<file path="src/rtl/dht11_pkg.sv">
// Shared types and default timing for the DHT11 single-wire controller.
package dht11_pkg;

    typedef enum logic [2:0] {
        S_IDLE      = 3'd0,
        S_START_LOW = 3'd1,
        S_WAIT_RESP = 3'd2,
        S_RESP_LOW  = 3'd3,
        S_RESP_HIGH = 3'd4,
        S_BIT_LOW   = 3'd5,
        S_BIT_HIGH  = 3'd6,
        S_CHECK     = 3'd7
    } state_t;

    localparam int FRAME_BITS = 40;
    localparam int START_US   = 18000;
    localparam int BIT_TH_US  = 40;
    localparam int TOUT_US    = 200;

    // 8-bit wrapping sum of the four data bytes
    function automatic logic [7:0] frame_csum(input logic [31:0] b);
        return b[31:24] + b[23:16] + b[15:8] + b[7:0];
    endfunction

endpackage

</file>
<file path="src/rtl/dht11_if.sv">
// Host-side bundle of the DHT11 controller: strobe, request, line and result bytes.
interface dht11_if;
    logic       I_ST;
    logic       I_START;
    logic       I_DQ;
    logic       O_DQ_OE;
    logic [7:0] O_HUM_INT;
    logic [7:0] O_HUM_DEC;
    logic [7:0] O_TMP_INT;
    logic [7:0] O_TMP_DEC;
    logic       O_VALID;
    logic       O_ERR;
    logic       O_BUSY;

    modport master (
        output I_ST, I_START, I_DQ,
        input  O_DQ_OE, O_HUM_INT, O_HUM_DEC, O_TMP_INT, O_TMP_DEC, O_VALID, O_ERR, O_BUSY
    );

    modport slave (
        input  I_ST, I_START, I_DQ,
        output O_DQ_OE, O_HUM_INT, O_HUM_DEC, O_TMP_INT, O_TMP_DEC, O_VALID, O_ERR, O_BUSY
    );
endinterface

</file>
<file path="src/rtl/dht11_sync.sv">
// Two-flop synchronizer for the asynchronous data line plus edge detection.
module dht11_sync (
    input  logic CLK,
    input  logic RST_n,
    input  logic dq,
    output logic level,
    output logic rise,
    output logic fall
);
    logic ff1, ff2, prev;

    // Idle-high reset so a released line never looks like an edge
    always_ff @(posedge CLK or negedge RST_n) begin
        if (!RST_n) begin
            ff1  <= 1'b1;
            ff2  <= 1'b1;
            prev <= 1'b1;
        end else begin
            ff1  <= dq;
            ff2  <= ff1;
            prev <= ff2;
        end
    end

    assign level = ff2;
    assign rise  = ff2 & ~prev;
    assign fall  = ~ff2 & prev;
endmodule

</file>
<file path="src/rtl/dht11_ctrl.sv">
// DHT11 controller: host start pulse, response/bit timing on the 1 us strobe, checksum.
// state       | meaning
// IDLE        | waiting for I_START
// START_LOW   | host holds line low START_US strobes
// WAIT_RESP   | line released, waiting for sensor to pull low
// RESP_LOW    | sensor response low phase
// RESP_HIGH   | sensor response high phase
// BIT_LOW     | low preamble of a data bit
// BIT_HIGH    | high phase; its length encodes the bit
// CHECK       | one cycle: verify checksum, publish or flag error
module dht11_ctrl #(
    parameter int START_US  = dht11_pkg::START_US,
    parameter int BIT_TH_US = dht11_pkg::BIT_TH_US,
    parameter int TOUT_US   = dht11_pkg::TOUT_US
) (
    input logic    CLK,
    input logic    RST_n,
    dht11_if.slave bus
);
    import dht11_pkg::*;

    localparam int CNT_W = $clog2(((START_US > TOUT_US) ? START_US : TOUT_US) + 1);
    localparam logic [CNT_W-1:0] START_TC = CNT_W'(START_US);
    localparam logic [CNT_W-1:0] TOUT_TC  = CNT_W'(TOUT_US);
    localparam logic [CNT_W-1:0] BIT_TH   = CNT_W'(BIT_TH_US);

    state_t                state;
    logic [CNT_W-1:0]      timer;
    logic [5:0]            bit_cnt;
    logic [FRAME_BITS-1:0] shreg;
    logic                  dq_oe, valid, err;
    logic [7:0]            hum_int, hum_dec, tmp_int, tmp_dec;
    logic                  dq_rise, dq_fall, dq_level_unused;
    logic                  phase_edge, sensor_phase;

    // Timing is carried entirely by the edges; the raw level is not needed
    dht11_sync u_sync (
        .CLK   (CLK),
        .RST_n (RST_n),
        .dq    (bus.I_DQ),
        .level (dq_level_unused),
        .rise  (dq_rise),
        .fall  (dq_fall)
    );

    assign sensor_phase = state inside {S_WAIT_RESP, S_RESP_LOW, S_RESP_HIGH, S_BIT_LOW, S_BIT_HIGH};

    always_comb begin
        phase_edge = 1'b0;
        case (state)
            S_WAIT_RESP, S_RESP_HIGH, S_BIT_HIGH: phase_edge = dq_fall;
            S_RESP_LOW, S_BIT_LOW:                phase_edge = dq_rise;
            default:                              phase_edge = 1'b0;
        endcase
    end

    always_ff @(posedge CLK or negedge RST_n) begin
        if (!RST_n) begin
            state   <= S_IDLE;
            timer   <= '0;
            bit_cnt <= '0;
            shreg   <= '0;
            dq_oe   <= 1'b0;
            valid   <= 1'b0;
            err     <= 1'b0;
            hum_int <= '0;
            hum_dec <= '0;
            tmp_int <= '0;
            tmp_dec <= '0;
        end else begin
            valid <= 1'b0;
            err   <= 1'b0;
            if (bus.I_ST && timer != '1) timer <= timer + 1'b1;

            // Any transition below clears the timer, overriding a same-cycle strobe
            case (state)
                S_IDLE: if (bus.I_START) begin
                    state <= S_START_LOW;
                    dq_oe <= 1'b1;
                    timer <= '0;
                end
                S_START_LOW: if (timer == START_TC) begin
                    state <= S_WAIT_RESP;
                    dq_oe <= 1'b0;
                    timer <= '0;
                end
                S_WAIT_RESP: if (phase_edge) begin
                    state <= S_RESP_LOW;
                    timer <= '0;
                end
                S_RESP_LOW: if (phase_edge) begin
                    state <= S_RESP_HIGH;
                    timer <= '0;
                end
                S_RESP_HIGH: if (phase_edge) begin
                    state   <= S_BIT_LOW;
                    bit_cnt <= '0;
                    timer   <= '0;
                end
                S_BIT_LOW: if (phase_edge) begin
                    state <= S_BIT_HIGH;
                    timer <= '0;
                end
                S_BIT_HIGH: if (phase_edge) begin
                    shreg   <= {shreg[FRAME_BITS-2:0], (timer > BIT_TH)};
                    bit_cnt <= bit_cnt + 6'd1;
                    state   <= (bit_cnt == 6'(FRAME_BITS - 1)) ? S_CHECK : S_BIT_LOW;
                    timer   <= '0;
                end
                S_CHECK: begin
                    if (frame_csum(shreg[39:8]) == shreg[7:0]) begin
                        hum_int <= shreg[39:32];
                        hum_dec <= shreg[31:24];
                        tmp_int <= shreg[23:16];
                        tmp_dec <= shreg[15:8];
                        valid   <= 1'b1;
                    end else begin
                        err <= 1'b1;
                    end
                    state <= S_IDLE;
                    timer <= '0;
                end
                default: state <= S_IDLE;
            endcase

            if (sensor_phase && !phase_edge && timer == TOUT_TC) begin
                state <= S_IDLE;
                err   <= 1'b1;
                timer <= '0;
            end
        end
    end

    assign bus.O_DQ_OE   = dq_oe;
    assign bus.O_HUM_INT = hum_int;
    assign bus.O_HUM_DEC = hum_dec;
    assign bus.O_TMP_INT = tmp_int;
    assign bus.O_TMP_DEC = tmp_dec;
    assign bus.O_VALID   = valid;
    assign bus.O_ERR     = err;
    assign bus.O_BUSY    = (state != S_IDLE);
endmodule

</file>
<file path="src/flat_wrapper.sv">
// flat-port wrapper written by rule: the top's interface ports become plain ports
module dht11_ctrl_flat import dht11_pkg::*;
#(
    parameter int START_US  = dht11_pkg::START_US,
    parameter int BIT_TH_US = dht11_pkg::BIT_TH_US,
    parameter int TOUT_US   = dht11_pkg::TOUT_US
)
  (CLK, RST_n, bus_I_ST, bus_I_START, bus_I_DQ, bus_O_DQ_OE, bus_O_HUM_INT, bus_O_HUM_DEC, bus_O_TMP_INT, bus_O_TMP_DEC, bus_O_VALID, bus_O_ERR, bus_O_BUSY);
  dht11_if bus_i ();
  input logic CLK;
  input logic RST_n;
  input wire logic [$bits(bus_i.I_ST)-1:0] bus_I_ST;
  input wire logic [$bits(bus_i.I_START)-1:0] bus_I_START;
  input wire logic [$bits(bus_i.I_DQ)-1:0] bus_I_DQ;
  output wire logic [$bits(bus_i.O_DQ_OE)-1:0] bus_O_DQ_OE;
  output wire logic [$bits(bus_i.O_HUM_INT)-1:0] bus_O_HUM_INT;
  output wire logic [$bits(bus_i.O_HUM_DEC)-1:0] bus_O_HUM_DEC;
  output wire logic [$bits(bus_i.O_TMP_INT)-1:0] bus_O_TMP_INT;
  output wire logic [$bits(bus_i.O_TMP_DEC)-1:0] bus_O_TMP_DEC;
  output wire logic [$bits(bus_i.O_VALID)-1:0] bus_O_VALID;
  output wire logic [$bits(bus_i.O_ERR)-1:0] bus_O_ERR;
  output wire logic [$bits(bus_i.O_BUSY)-1:0] bus_O_BUSY;
  assign bus_i.I_ST = bus_I_ST;
  assign bus_i.I_START = bus_I_START;
  assign bus_i.I_DQ = bus_I_DQ;
  assign bus_O_DQ_OE = bus_i.O_DQ_OE;
  assign bus_O_HUM_INT = bus_i.O_HUM_INT;
  assign bus_O_HUM_DEC = bus_i.O_HUM_DEC;
  assign bus_O_TMP_INT = bus_i.O_TMP_INT;
  assign bus_O_TMP_DEC = bus_i.O_TMP_DEC;
  assign bus_O_VALID = bus_i.O_VALID;
  assign bus_O_ERR = bus_i.O_ERR;
  assign bus_O_BUSY = bus_i.O_BUSY;
  dht11_ctrl #(.START_US(START_US), .BIT_TH_US(BIT_TH_US), .TOUT_US(TOUT_US)) u_core (.CLK(CLK), .RST_n(RST_n), .bus(bus_i));
endmodule
</file>
<file path="config.mk">
export PLATFORM = asap7
export DESIGN_NAME = dht11_ctrl_flat
export DESIGN_NICKNAME = d
export VERILOG_FILES = /design/src/rtl/dht11_pkg.sv /design/src/rtl/dht11_if.sv /design/src/rtl/dht11_sync.sv /design/src/rtl/dht11_ctrl.sv /design/src/flat_wrapper.sv
export SDC_FILE = /design/constraint.sdc
export NUM_CORES = 1
export LEC_CHECK = 0
export ABC_AREA = 0
export BUFFER_PORTS_ARGS = -buffer_cell BUFx2_ASAP7_75t_R
export CAP_MARGIN = 20
export CORE_MARGIN = 1.5
export CORE_UTILIZATION = 55
export CORNER = WC
export CTS_BUF_LIST = BUFx8_ASAP7_75t_R BUFx16f_ASAP7_75t_R
export DETAILED_ROUTE_END_ITERATION = 8
export PLACE_DENSITY = 0.79
export SLEW_MARGIN = 20
export SYNTH_ARGS = -nofsm -noshare
export SYNTH_HDL_FRONTEND = slang
export SYNTH_SLANG_ARGS = --single-unit
</file>
<file path="constraint.sdc">
# times in ps, capacitances in fF
create_clock -name CLK -period 944 [get_ports CLK]
set_input_delay 94.4 -clock CLK [delete_from_list [all_inputs] [get_ports CLK]]
set_output_delay 94.4 -clock CLK [all_outputs]
set_load 1 [all_outputs]
</file>
==> results.txt, run 1 <==
- The clock passes through at most 2 buffers.
- Entering global routing, the biggest net connects 58 pins.
- Number of storage elements in the synthesis netlist: 102
- The final number of hold-violating endpoints was 0.
- Max capacitance violation total: 0
- The number of pins with negative max-slew slack in the final report was 0.
- Number of instances in the synthesized netlist: 550
- Achievable frequency: 1107 MHz
- Setup repair after global routing missed its margin: false
- The repair_antennas step left the layout with diodes totalling 0.
- The detailed router put a total of 527 µm of wire on M2.
- Worst Path Max Fanout: 17
* Post-CTS repair timing setup buffer count: 0
- Routed length on M3: 770 µm
* Final worst path period share: 95.71%
- Final-report setup violation count: 0
- DP HPWL: 1069 µm
- Clock-pin slew was measured on the worst setup and hold paths at 28 ps.
- Number of buffers inserted by hold repair at cts: 0
* Kind of end point of the critical path: register
- The clock arrives with 6.332 ps of skew.
- Area of the core region: 143.7 µm²
* DR DRC count: 0
- Total number of yosys warnings: 1
- Port Buf Inserts: 40
- The floorplan step defined a die boundary enclosing 229.7 µm².
- Sequential elements use 47.57% of the synthesized area.
* Source-to-sink clock delay at the later pin of the worst-skew pair: 81 ps
* Clock tree from TritonCTS: done
- Setup_tns: 0 ps
- Area growth from synthesis to final layout: 12.86%
- Global-route congestion overflow total: 0
* Vias in the first global route: 5,006
* Number of nets in the final layout: 701
- During I/O placement, the number of pins put on the boundary was 41.
* Antenna-violating nets left: 0
* Initial cell density of the core: 56.57%
- Wirelength, routed: 1482 µm
- Synthesis instantiated 42 different standard cells from the library.
- Via density per instance: 6.972
- Summing every instance area after synthesis gives 81.28 µm².
- WL/cell: 1.917 µm
- The clock drives 102 sinks.
- At the pin with the least slew margin, the transition time is 215.0 ps.
- Global-route wire length before repair: 2413 µm
* Outcome: finished, final reports clean
* Clock period minus worst slack: 903.5 ps
- Die W: 15.16 µm
- Critical path start-end classification: reg -> reg
* DR pass1 iterations: 4
- Detailed-route via count: 5,389
- Worst path required time: 994 ps
- The worst setup path is launched from a register.
- M4 wire length: 150 µm
- In this run the vertical extent of the chip is 15.16 µm.
- Routability cong.: 0.5632
- Fraction of final layout cells sized beyond drive strength 1: 31.24%
* Total GRT Usage: 8.105%
- DR iter-0 viols: 177
- The H-tree generated during clock tree synthesis spans 3 levels.
- Row cnt: 44
- The worst pin sits at a relative slew slack of 32.81%.
* TritonCTS Buffers: 9
- Post-Syn Area per Cell: 0.1478 µm²
- Clock tree synthesis selected as its root buffer the cell BUFx8_ASAP7_75t_R.
- STA puts the critical path data arrival time at 953 ps.
- The min-delay analysis places its worst path in the category in -> reg.
* Post-cts repair resize count: 0
[state kept, by name, indices dropped and copies added, names as in the netlist, 3 cells and up]
name and cells:
u_core.bus.O_HUM_INT 8, u_core.state 3, u_core.bus.O_HUM_DEC 8, u_core.timer 15
u_core.bit_cnt 6, u_core.bus.O_TMP_DEC 8, u_core.bus.O_TMP_INT 8, u_core.shreg 40
[critical path, stage by stage (launching register included)]
cell and delay, ps:
DFFASRHQNx1_ASAP7_75t_R 88, INVx1_ASAP7_75t_R 43, FAx1_ASAP7_75t_R 69, INVx1_ASAP7_75t_R 28, FAx1_ASAP7_75t_R 159, FAx1_ASAP7_75t_R 86
INVx1_ASAP7_75t_R 45, MAJx2_ASAP7_75t_R 50, AO21x2_ASAP7_75t_R 49, AO22x2_ASAP7_75t_R 52, XNOR2x1_ASAP7_75t_R 26, AND5x2_ASAP7_75t_R 58
BUFx2_ASAP7_75t_R 65, OA21x2_ASAP7_75t_R 50
[layer usage]
metal  GRT usage [%]  up-vias  share of wire, %
M6                 0        0                 0
M7                 0        -                 0
M2             18.29     3050                36
M3             17.15      365                52
M5             2.065        0               2.2
M1                 -     1940                 -
M4             1.872       34                10
[metrics by stage]
stage | instances | worst slack [ps] | area (µm²) | hold WS, ps | util [%]
2_1_floorplan | 651 | 138.2 | 85.70 | 51.56 | -
3_3_place_gp | 757 | 61.39 | 89.36 | 69.21 | 62.19
3_5_place_dp | 759 | 48.01 | 89.51 | 71.06 | 62.29
4_1_cts | 773 | 42.11 | 91.74 | 11.12 | 63.84
5_1_grt | 773 | 4.645 | 91.74 | 7.914 | 63.84
6_report | 773 | 40.46 | 91.74 | 12.83 | 63.84
[area by class of cell]
cell class / instances / area [µm²]
fill: 710 / 51.96
sequential: 102 / 38.67
multi-input combinational: 323 / 35.85
tie: 102 / 4.461
inverter: 93 / 4.126
timing repair buffer: 51 / 3.835
tap: 88 / 2.566
clock buffer: 9 / 1.575
clock inverter: 5 / 0.6561
[cell families (layout without fill, tap and decap cells)]
kind of cell	after synthesis	count (layout)	share of synthesized area, %
xor gates and xnor gates	29	29	5.812
AOI/OAI and AO/OA	112	112	14.85
DFF	102	102	47.57
and+or+nand+nor	167	167	19.77
adders and majority gates	15	15	3.677
buffers and inverters	124	158	8.269
other	1	102	0.05381
[final timing paths]
path	slack [ps]	endpoint	startpoint	cells past startpoint
worst max-delay path	40	u_core.bus.O_TMP_DEC[6]	u_core.shreg[18]	13
worst min-delay path	13	u_core.u_sync.ff1	bus_I_DQ	1
worst max register to register	40	u_core.bus.O_TMP_DEC[6]	u_core.shreg[18]	13
worst min register to register	71	u_core.u_sync.level	u_core.u_sync.ff1	1
max in group asynchronous	714	u_core.bit_cnt[4]	RST_n	2
min in group asynchronous	47	u_core.bus.O_HUM_INT[4]	RST_n	1
[cell usage in the layout, fill, tap and decap left out, types with 2 or more instances in the layout]
cell and count:
AND2x2_ASAP7_75t_R 19, AND3x1_ASAP7_75t_R 14, AND4x1_ASAP7_75t_R 7, AO21x1_ASAP7_75t_R 9
AOI21x1_ASAP7_75t_R 10, BUFx2_ASAP7_75t_R 46, BUFx3_ASAP7_75t_R 3, BUFx8_ASAP7_75t_R 9
DFFASRHQNx1_ASAP7_75t_R 102, FAx1_ASAP7_75t_R 14, INVx1_ASAP7_75t_R 91, INVx3_ASAP7_75t_R 4
NAND2x1_ASAP7_75t_R 15, NOR2x1_ASAP7_75t_R 6, NOR2x2_ASAP7_75t_R 2, NOR3x1_ASAP7_75t_R 2
OA211x2_ASAP7_75t_R 2, OA21x2_ASAP7_75t_R 73, OA22x2_ASAP7_75t_R 3, OAI21x1_ASAP7_75t_R 10
OR2x2_ASAP7_75t_R 14, OR3x1_ASAP7_75t_R 40, OR4x1_ASAP7_75t_R 38, OR5x1_ASAP7_75t_R 2
TIEHIx1_ASAP7_75t_R 102, XNOR2x1_ASAP7_75t_R 5, XNOR2x2_ASAP7_75t_R 14, XOR2x2_ASAP7_75t_R 10
[synth_stat cells, drive strengths merged]
cell         n  area share (%)
AO22         1            0.18
AOI221       1            0.25
BUF         31             3.2
OA22         3            0.54
TIEHI        1           0.054
OR4         39             4.9
NOR3         2            0.39
AND2        20             2.2
OR2         14             1.5
OA211        2            0.29
AND3        15             1.6
FA          14             3.5
OA21        73             9.2
AND5         2            0.50
OR3         41             4.4
AOI21       10             1.4
DFFASRHQN  102              48
XOR2        10             2.0
INV         93             5.1
NOR2         8             1.0
AO211        1            0.29
AO221        1            0.18
NAND2       16             1.8
OR5          2            0.29
AO21        10             1.1
MAJ          1            0.16
XNOR2       19             3.8
AND4         7            0.88
NAND3        1            0.20
OAI21       10             1.4
Power of run 1 is left out: the tool's default activity adds up to more than one toggle a clock period on the data nets, which glitch-free logic cannot reach.
==> run 2: changes to the inputs <==
- CORE_UTILIZATION: 55 -> 25
- PLACE_DENSITY: 0.79 -> 0.46
- REMOVE_ABC_BUFFERS: not set -> 1
==> run 2 against run 1 <==
Compared with the run above: via count down 3.4%; global-route usage fell by 3.6 points; sequential share of layout area decreased by 0.92 points; clock skew rose by 1.3 ps; register-to-register slack better by 20 ps; routed wire length grew 9.9%; die area increased by 93%; critical path depth unchanged.
==> results.txt, run 2 (synthesis gave the netlist of run 1 again) <==
- The insertion delay of the later-clocked pin in the worst-skew pair came to 82 ps (about the same).
- Clock-pin slew on the worst setup and hold paths: 30 ps (+2 ps)
- Ranked by flip-flop count, first place goes to u_core.shreg.
* Crit Reg-Reg Endpoint: u_core.bus.O_TMP_DEC[0]
* Worst Path Max Fanout: 22 (+5)
- Via density per instance: 6.320 (-9.3%)
* DR DRC count: 0 (unchanged)
* Relative slew slack: 32.64% (-0.16 points)
- The path with the worst hold slack has its endpoint at u_core.u_sync.ff1.
* Initial cell density of the core: 25.37% (-31 points)
- Total GRT Usage: 4.531% (-3.6 points)
- Maximum buffer depth of the clock tree: 2 (unchanged)
* CP Data Arrival Time: 933 ps (-20 ps)
- The number of post-CTS setup repair buffers is 0 (unchanged).
- The hold buffer count at cts was 0 (unchanged).
- The count of clock tree sinks was 102 (unchanged).
* Commonest non-fill, non-tap cells in the layout: DFFASRHQNx1_ASAP7_75t_R (102), TIEHIx1_ASAP7_75t_R (102), INVx1_ASAP7_75t_R (91)
- The flip-flop count of the largest register, all copies and words added came to 40 (unchanged).
* Floorplan die height: 21.03 µm (+39%)
- Die W: 21.03 µm (+39%)
- Post-cts repair resize count: 0 (unchanged)
* Worst clock skew: 7.675 ps (+1.343 ps)
- Setup_tns: 0 ps (unchanged)
* Global-route wire length before repair: 2537 µm (+5.1%)
* Sequential cell area: 38.67 µm² (unchanged)
- The CTS buffer count is 9 (unchanged).
- The critical path starts at u_core.shreg[18].
- The routed wire length per instance was 1.976 µm (+3.1%).
- Slack of the worst reg-to-reg path: 61 ps (+20 ps)
- The cell count after placement was 805 (+6.1%).
- Final-report setup violation count: 0 (unchanged)
* Fraction of final layout cells sized beyond drive strength 1: 31.94% (+0.70 points)
* FILL cells: 1,482 (+110%)
- DP HPWL: 1146 µm (+7.2%)
- Setup repair after global routing left no endpoint under its margin.
- The fmax is 1132 MHz (+2.3%).
- Worst path required time: 994 ps (about the same)
- The shortest clock period the worst path allows after layout came to 883.1 ps (-20.47 ps).
* Largest net degree at the start of global routing: 60 (+3.4%)
- The startpoint identified for the worst register-to-register timing path is u_core.shreg[18].
- Hold Path Origin: bus_I_DQ
- The number of nets still failing antenna checks after routing was 0 (unchanged).
- Vias in the first global route: 4,685 (-6.4%)
* Global-route congestion overflow total: 0 (unchanged)
- Outcome: finished, final reports clean
- STA classifies the critical path startpoint as a register.
* Worst hold-check path type: in -> reg
* Die Area: 442.3 µm² (+93%)
* Biggest registers after layout: u_core.shreg (40), u_core.timer (15)
* Multi-input logic area: 35.85 µm² (unchanged)
- The count of buffers from port buffering came to 40 (unchanged).
- DR pass1 iterations: 4 (unchanged)
- The count of max-cap constraint violations came to 0 (unchanged).
- The global placer's final weighted congestion is 0.5217 (-7.4%).
- Area of the core region: 320.4 µm² (+120%)
* Kind of end point of the critical path: register
* Clock tree from TritonCTS: done
* Diodes inserted: 0 (unchanged)
- I/O Pins: 41 (unchanged)
- Cell count of the worst hold path: 1 (unchanged)
* Area growth from synthesis to final layout: 15.37%
* Critical path start-end classification: reg -> reg
- Buffer type at the clock tree root: BUFx8_ASAP7_75t_R
- DR iter-0 viols: 96 (-46%)
* Max-slew violation count: 0 (unchanged)
- Finished Layout Cells: 824 (+6.6%)
* Slew at the pin with the worst max-slew slack: 215.5 ps (+0.5269 ps)
- The final number of hold-violating endpoints is 0 (unchanged).
- The net total in the final layout is 706 (+0.71%).
* Final worst path period share: 93.55% (-2.2 points)
* Detailed-route via count: 5,208 (-3.4%)
* Wirelength, routed: 1628 µm (+9.9%)
* R2r worst-path depth: 13 (unchanged)
- Deepest level of the CTS H-tree: 3 (unchanged)
* Row cnt: 66 (+50%)
-- run 2: per-stage QoR --
step	hold slack, ps	setup WS [ps]	util (%)	cell area, µm²
after floorplan	51.56	104.5	-	83.11
after global placement	68.44	59.19	28.43	91.10
after detailed placement	68.21	64.47	28.43	91.10
after CTS	7.336	56.12	29.20	93.56
after global routing	5.226	22.95	29.27	93.78
final	11.71	60.93	29.27	93.78
-- run 2: routing by layer --
metal | global-route usage (%) | routed length [µm] | share of wire (%)
M7 | 0 | 0 | 0
M6 | 0 | 0 | 0
M5 | 1.169 | 34 | 2.1
M4 | 1.178 | 78 | 4.8
M3 | 8.692 | 775 | 48
M2 | 11.09 | 739 | 45
-- run 2: cell type report --
type                       instances  share of cell area [%]
clock buffer                       9                   1.679
multi-input combinational        323                   38.23
tie                              102                   4.757
sequential                       102                   41.23
clock inverter                     7                  0.9484
timing repair buffer              56                   4.649
inverter                          93                   4.400
tap                              132                   4.104
-- run 2: worst max path at each step --
| stage | cells after the start | slack [ps] | endpoint |
|---|---|---|---|
| 2_1_floorplan | 11 | 105 | u_core.bus.O_HUM_DEC[0] |
| 3_3_place_gp | 13 | 59 | u_core.bus.O_TMP_INT[2] |
| 3_5_place_dp | 13 | 64 | u_core.bus.O_TMP_INT[2] |
| 4_1_cts | 13 | 56 | u_core.bus.O_TMP_DEC[0] |
| 5_1_grt | 13 | 23 | u_core.bus.O_TMP_DEC[0] |
| 6_report | 13 | 61 | u_core.bus.O_TMP_DEC[0] |
-- run 2: worst max-delay path: stages, from the launching register on --
cell,delay [ps]
DFFASRHQNx1_ASAP7_75t_R,88
INVx1_ASAP7_75t_R,42
FAx1_ASAP7_75t_R,67
INVx1_ASAP7_75t_R,27
FAx1_ASAP7_75t_R,154
FAx1_ASAP7_75t_R,84
INVx1_ASAP7_75t_R,43
MAJx2_ASAP7_75t_R,50
AO21x2_ASAP7_75t_R,49
AO22x2_ASAP7_75t_R,52
XOR2x2_ASAP7_75t_R,55
BUFx3_ASAP7_75t_R,57
OR4x1_ASAP7_75t_R,44
OA21x2_ASAP7_75t_R,32
Power of run 2 is left out for the same reason.
==> run 3: changes to the inputs <==
- BUFFER_PORTS_ARGS: -buffer_cell BUFx2_ASAP7_75t_R -> -buffer_cell BUFx3_ASAP7_75t_R
==> run 3 against run 2 <==
Compared with the run above: critical endpoint is now u_core.bus.O_HUM_DEC[5]; sequential cell count stayed put; global-route usage is 0.053 points higher; maximum frequency shrank 1.0%.
==> results.txt, run 3 (synthesis gave the netlist of run 1 again) <==
* Outcome: finished, final reports clean
- Wirelength, routed: 1636 µm (+0.49%)
- Number of buffers inserted by hold repair at cts: 0 (unchanged)
- The global placer's final weighted congestion is 0.5209 (-0.15%).
- Area growth from synthesis to final layout: 15.96%
- The combined flip-flop and latch cell area came to 38.67 µm² (unchanged).
* Final-report setup violation count: 0 (unchanged)
- Final hold vios: 0 (unchanged)
* Relative slew slack: 33.19% (+0.55 points)
* Crit path setup slack, layout: 52.05 ps (-8.889 ps)
- Flip-flop count of the largest register, all copies and words added: 40 (unchanged)
* Slack of the worst reg-to-reg path: 52 ps (-9 ps)
- The first-pass GRT wire length was 2569 µm (+1.3%).
- Setup repair after global routing left no endpoint under its margin.
- The final worst clock skew is 6.327 ps (-1.348 ps).
- The vertical die dimension was 21.03 µm (unchanged).
* Length of routed wiring on M2: 735 µm (-0.54%)
- Hold Path Origin: bus_I_DQ
* R2r worst-path depth: 13 (unchanged)
- The number of post-CTS setup repair buffers is 0 (unchanged).
- CP Data Arrival Time: 944 ps (+12 ps)
- The net total in the final layout came to 705 (-0.14%).
- The area of the core was 320.4 µm² (unchanged).
- Worst path required time: 996 ps (+3 ps)
- The count of max-cap constraint violations was 0 (unchanged).
- The routed length on M4 came to 76 µm (-2.6%).
- The CTS buffer count came to 9 (unchanged).
- Commonest non-fill, non-tap cells in the layout: DFFASRHQNx1_ASAP7_75t_R (102), TIEHIx1_ASAP7_75t_R (102), INVx1_ASAP7_75t_R (91)
* Finished Layout Cells: 823 (-0.12%)
* Deepest level of the CTS H-tree: 3 (unchanged)
- Setup_tns: 0 ps (unchanged)
- Clock period minus worst slack: 892.0 ps (+8.889 ps)
- The slew at the pin closest to its max-slew limit was 213.8 ps (-1.753 ps).
* Slowest cell delay on critical path: 159 ps (+5 ps)
- Antenna-violating nets left: 0 (unchanged)
- On the critical path, the stage with the largest delay is an instance of FAx1_ASAP7_75t_R.
- The cell row count is 66 (unchanged).
* Achievable frequency: 1121 MHz (-1.0%)
- The period utilization was 94.49% (+0.94 points).
* DR iter-0 viols: 87 (-9.4%)
- Die Area: 442.3 µm² (unchanged)
- The worst setup slack after placement came to 61.52 ps (-2.953 ps).
- Sort of element at the start of the critical path: register
* Total GRT Usage: 4.583% (+0.053 points)
* Initial cell density of the core: 25.37% (unchanged)
- Series of cell instances along the critical path: INVx1 -> FAx1 -> INVx1 -> FAx1 -> FAx1 -> INVx1 -> MAJx2 -> AO21x2 -> AO22x2 -> XNOR2x1 -> AND5x2 -> BUFx6f -> OA21x2
- Buffer type at the clock tree root: BUFx8_ASAP7_75t_R
- The worst hold path terminates at u_core.u_sync.ff1.
- Number of cells in the design after placement: 805 (unchanged)
* Routed length on M3: 786 µm (+1.4%)
- The endpoint identified for the worst register-to-register timing path is u_core.bus.O_HUM_DEC[5].
- Vias in the first global route: 4,766 (+1.7%)
- I/O Pins: 41 (unchanged)
* FILL cells: 1,511 (+2.0%)
* Diodes inserted: 0 (unchanged)
- In this run the worst setup path begins at u_core.shreg[18].
- The largest registers in the layout are u_core.shreg (40), u_core.timer (15).
* Post-cts repair resize count: 0 (unchanged)
- The worst hold path belongs to the class in -> reg.
- Largest net degree at the start of global routing: 58 (-3.3%)
- The count of buffers from port buffering came to 40 (unchanged).
* DP HPWL: 1144 µm (-0.13%)
- CTS Sinks: 102 (unchanged)
- Worst Path Max Fanout: 32 (+45%)
- Max-slew violation count: 0 (unchanged)
- Die W: 21.03 µm (unchanged)
- The detail-routed via count per cell is 6.286 (-0.55%).
* Source-to-sink clock delay at the later pin of the worst-skew pair: 83 ps (about the same)
- Clock tree from TritonCTS: done
- The number of search-and-repair iterations in the first detailed-routing pass is 3 (-1).
- Fraction of final layout cells sized beyond drive strength 1: 31.84% (-0.099 points)
* Detailed-route via count: 5,173 (-0.67%)
- Largest register by flop count: u_core.shreg
- Maximum buffer depth of the clock tree: 2 (unchanged)
* WL/cell: 1.988 µm (+0.61%)
- Global-route congestion overflow total: 0 (unchanged)
* DR DRC count: 0 (unchanged)
- The critical path is of the reg -> reg type.
* RR Startpoint: u_core.shreg[18]
- Cell count of the worst hold path: 1 (unchanged)
- The area of the multi-input gates came to 35.85 µm² (unchanged).
- The worst setup path is captured at a register.
- Clock-pin slew on the worst setup and hold paths: 31 ps (about the same)
run 3: worst max path at each step:
stage / end / cells past startpoint
finish: u_core.bus.O_HUM_DEC[5] / 13
global route: u_core.bus.O_HUM_DEC[5] / 13
CTS: u_core.bus.O_HUM_DEC[5] / 13
detailed placement: u_core.bus.O_TMP_INT[2] / 13
global placement: u_core.bus.O_TMP_INT[2] / 13
floorplan: u_core.bus.O_HUM_DEC[0] / 11
run 3: per-stage QoR:
stage               hold slack [ps]  area (µm²)  util (%)
CTS                           4.539       94.11     29.37
global placement              68.91       91.84     28.66
detailed placement            68.85       91.84     28.66
global route                 0.8724       94.26     29.42
finish                        7.722       94.26     29.42
floorplan                     51.56       83.11         -
run 3: per-layer routing:
| layer | track usage (%) | part of all wire (%) |
|---|---|---|
| M2 | 11.10 | 45 |
| M3 | 8.842 | 48 |
| M4 | 1.107 | 4.6 |
| M5 | 1.335 | 2.3 |
| M6 | 0 | 0 |
| M7 | 0 | 0 |
run 3: worst max-delay path, delay by kind of cell (launching register included):
| kind | cells | cell delay (ps) |
|---|---|---|
| simple gates | 1 | 59 |
| flops | 1 | 88 |
| xor+xnor | 1 | 28 |
| compound gates | 3 | 148 |
| fa+ha+maj | 4 | 365 |
| buf+inv | 4 | 160 |
run 3: area by class of cell:
type | instances | share of cell area [%]
repair buffers | 55 | 5.336
inverters | 93 | 4.377
clock inverters | 7 | 0.7425
clock buffers | 9 | 1.671
flip-flops and latches | 102 | 41.02
well taps | 132 | 4.084
tie cells | 102 | 4.733
multi-input cells | 323 | 38.04
Power of run 3 is left out for the same reason.
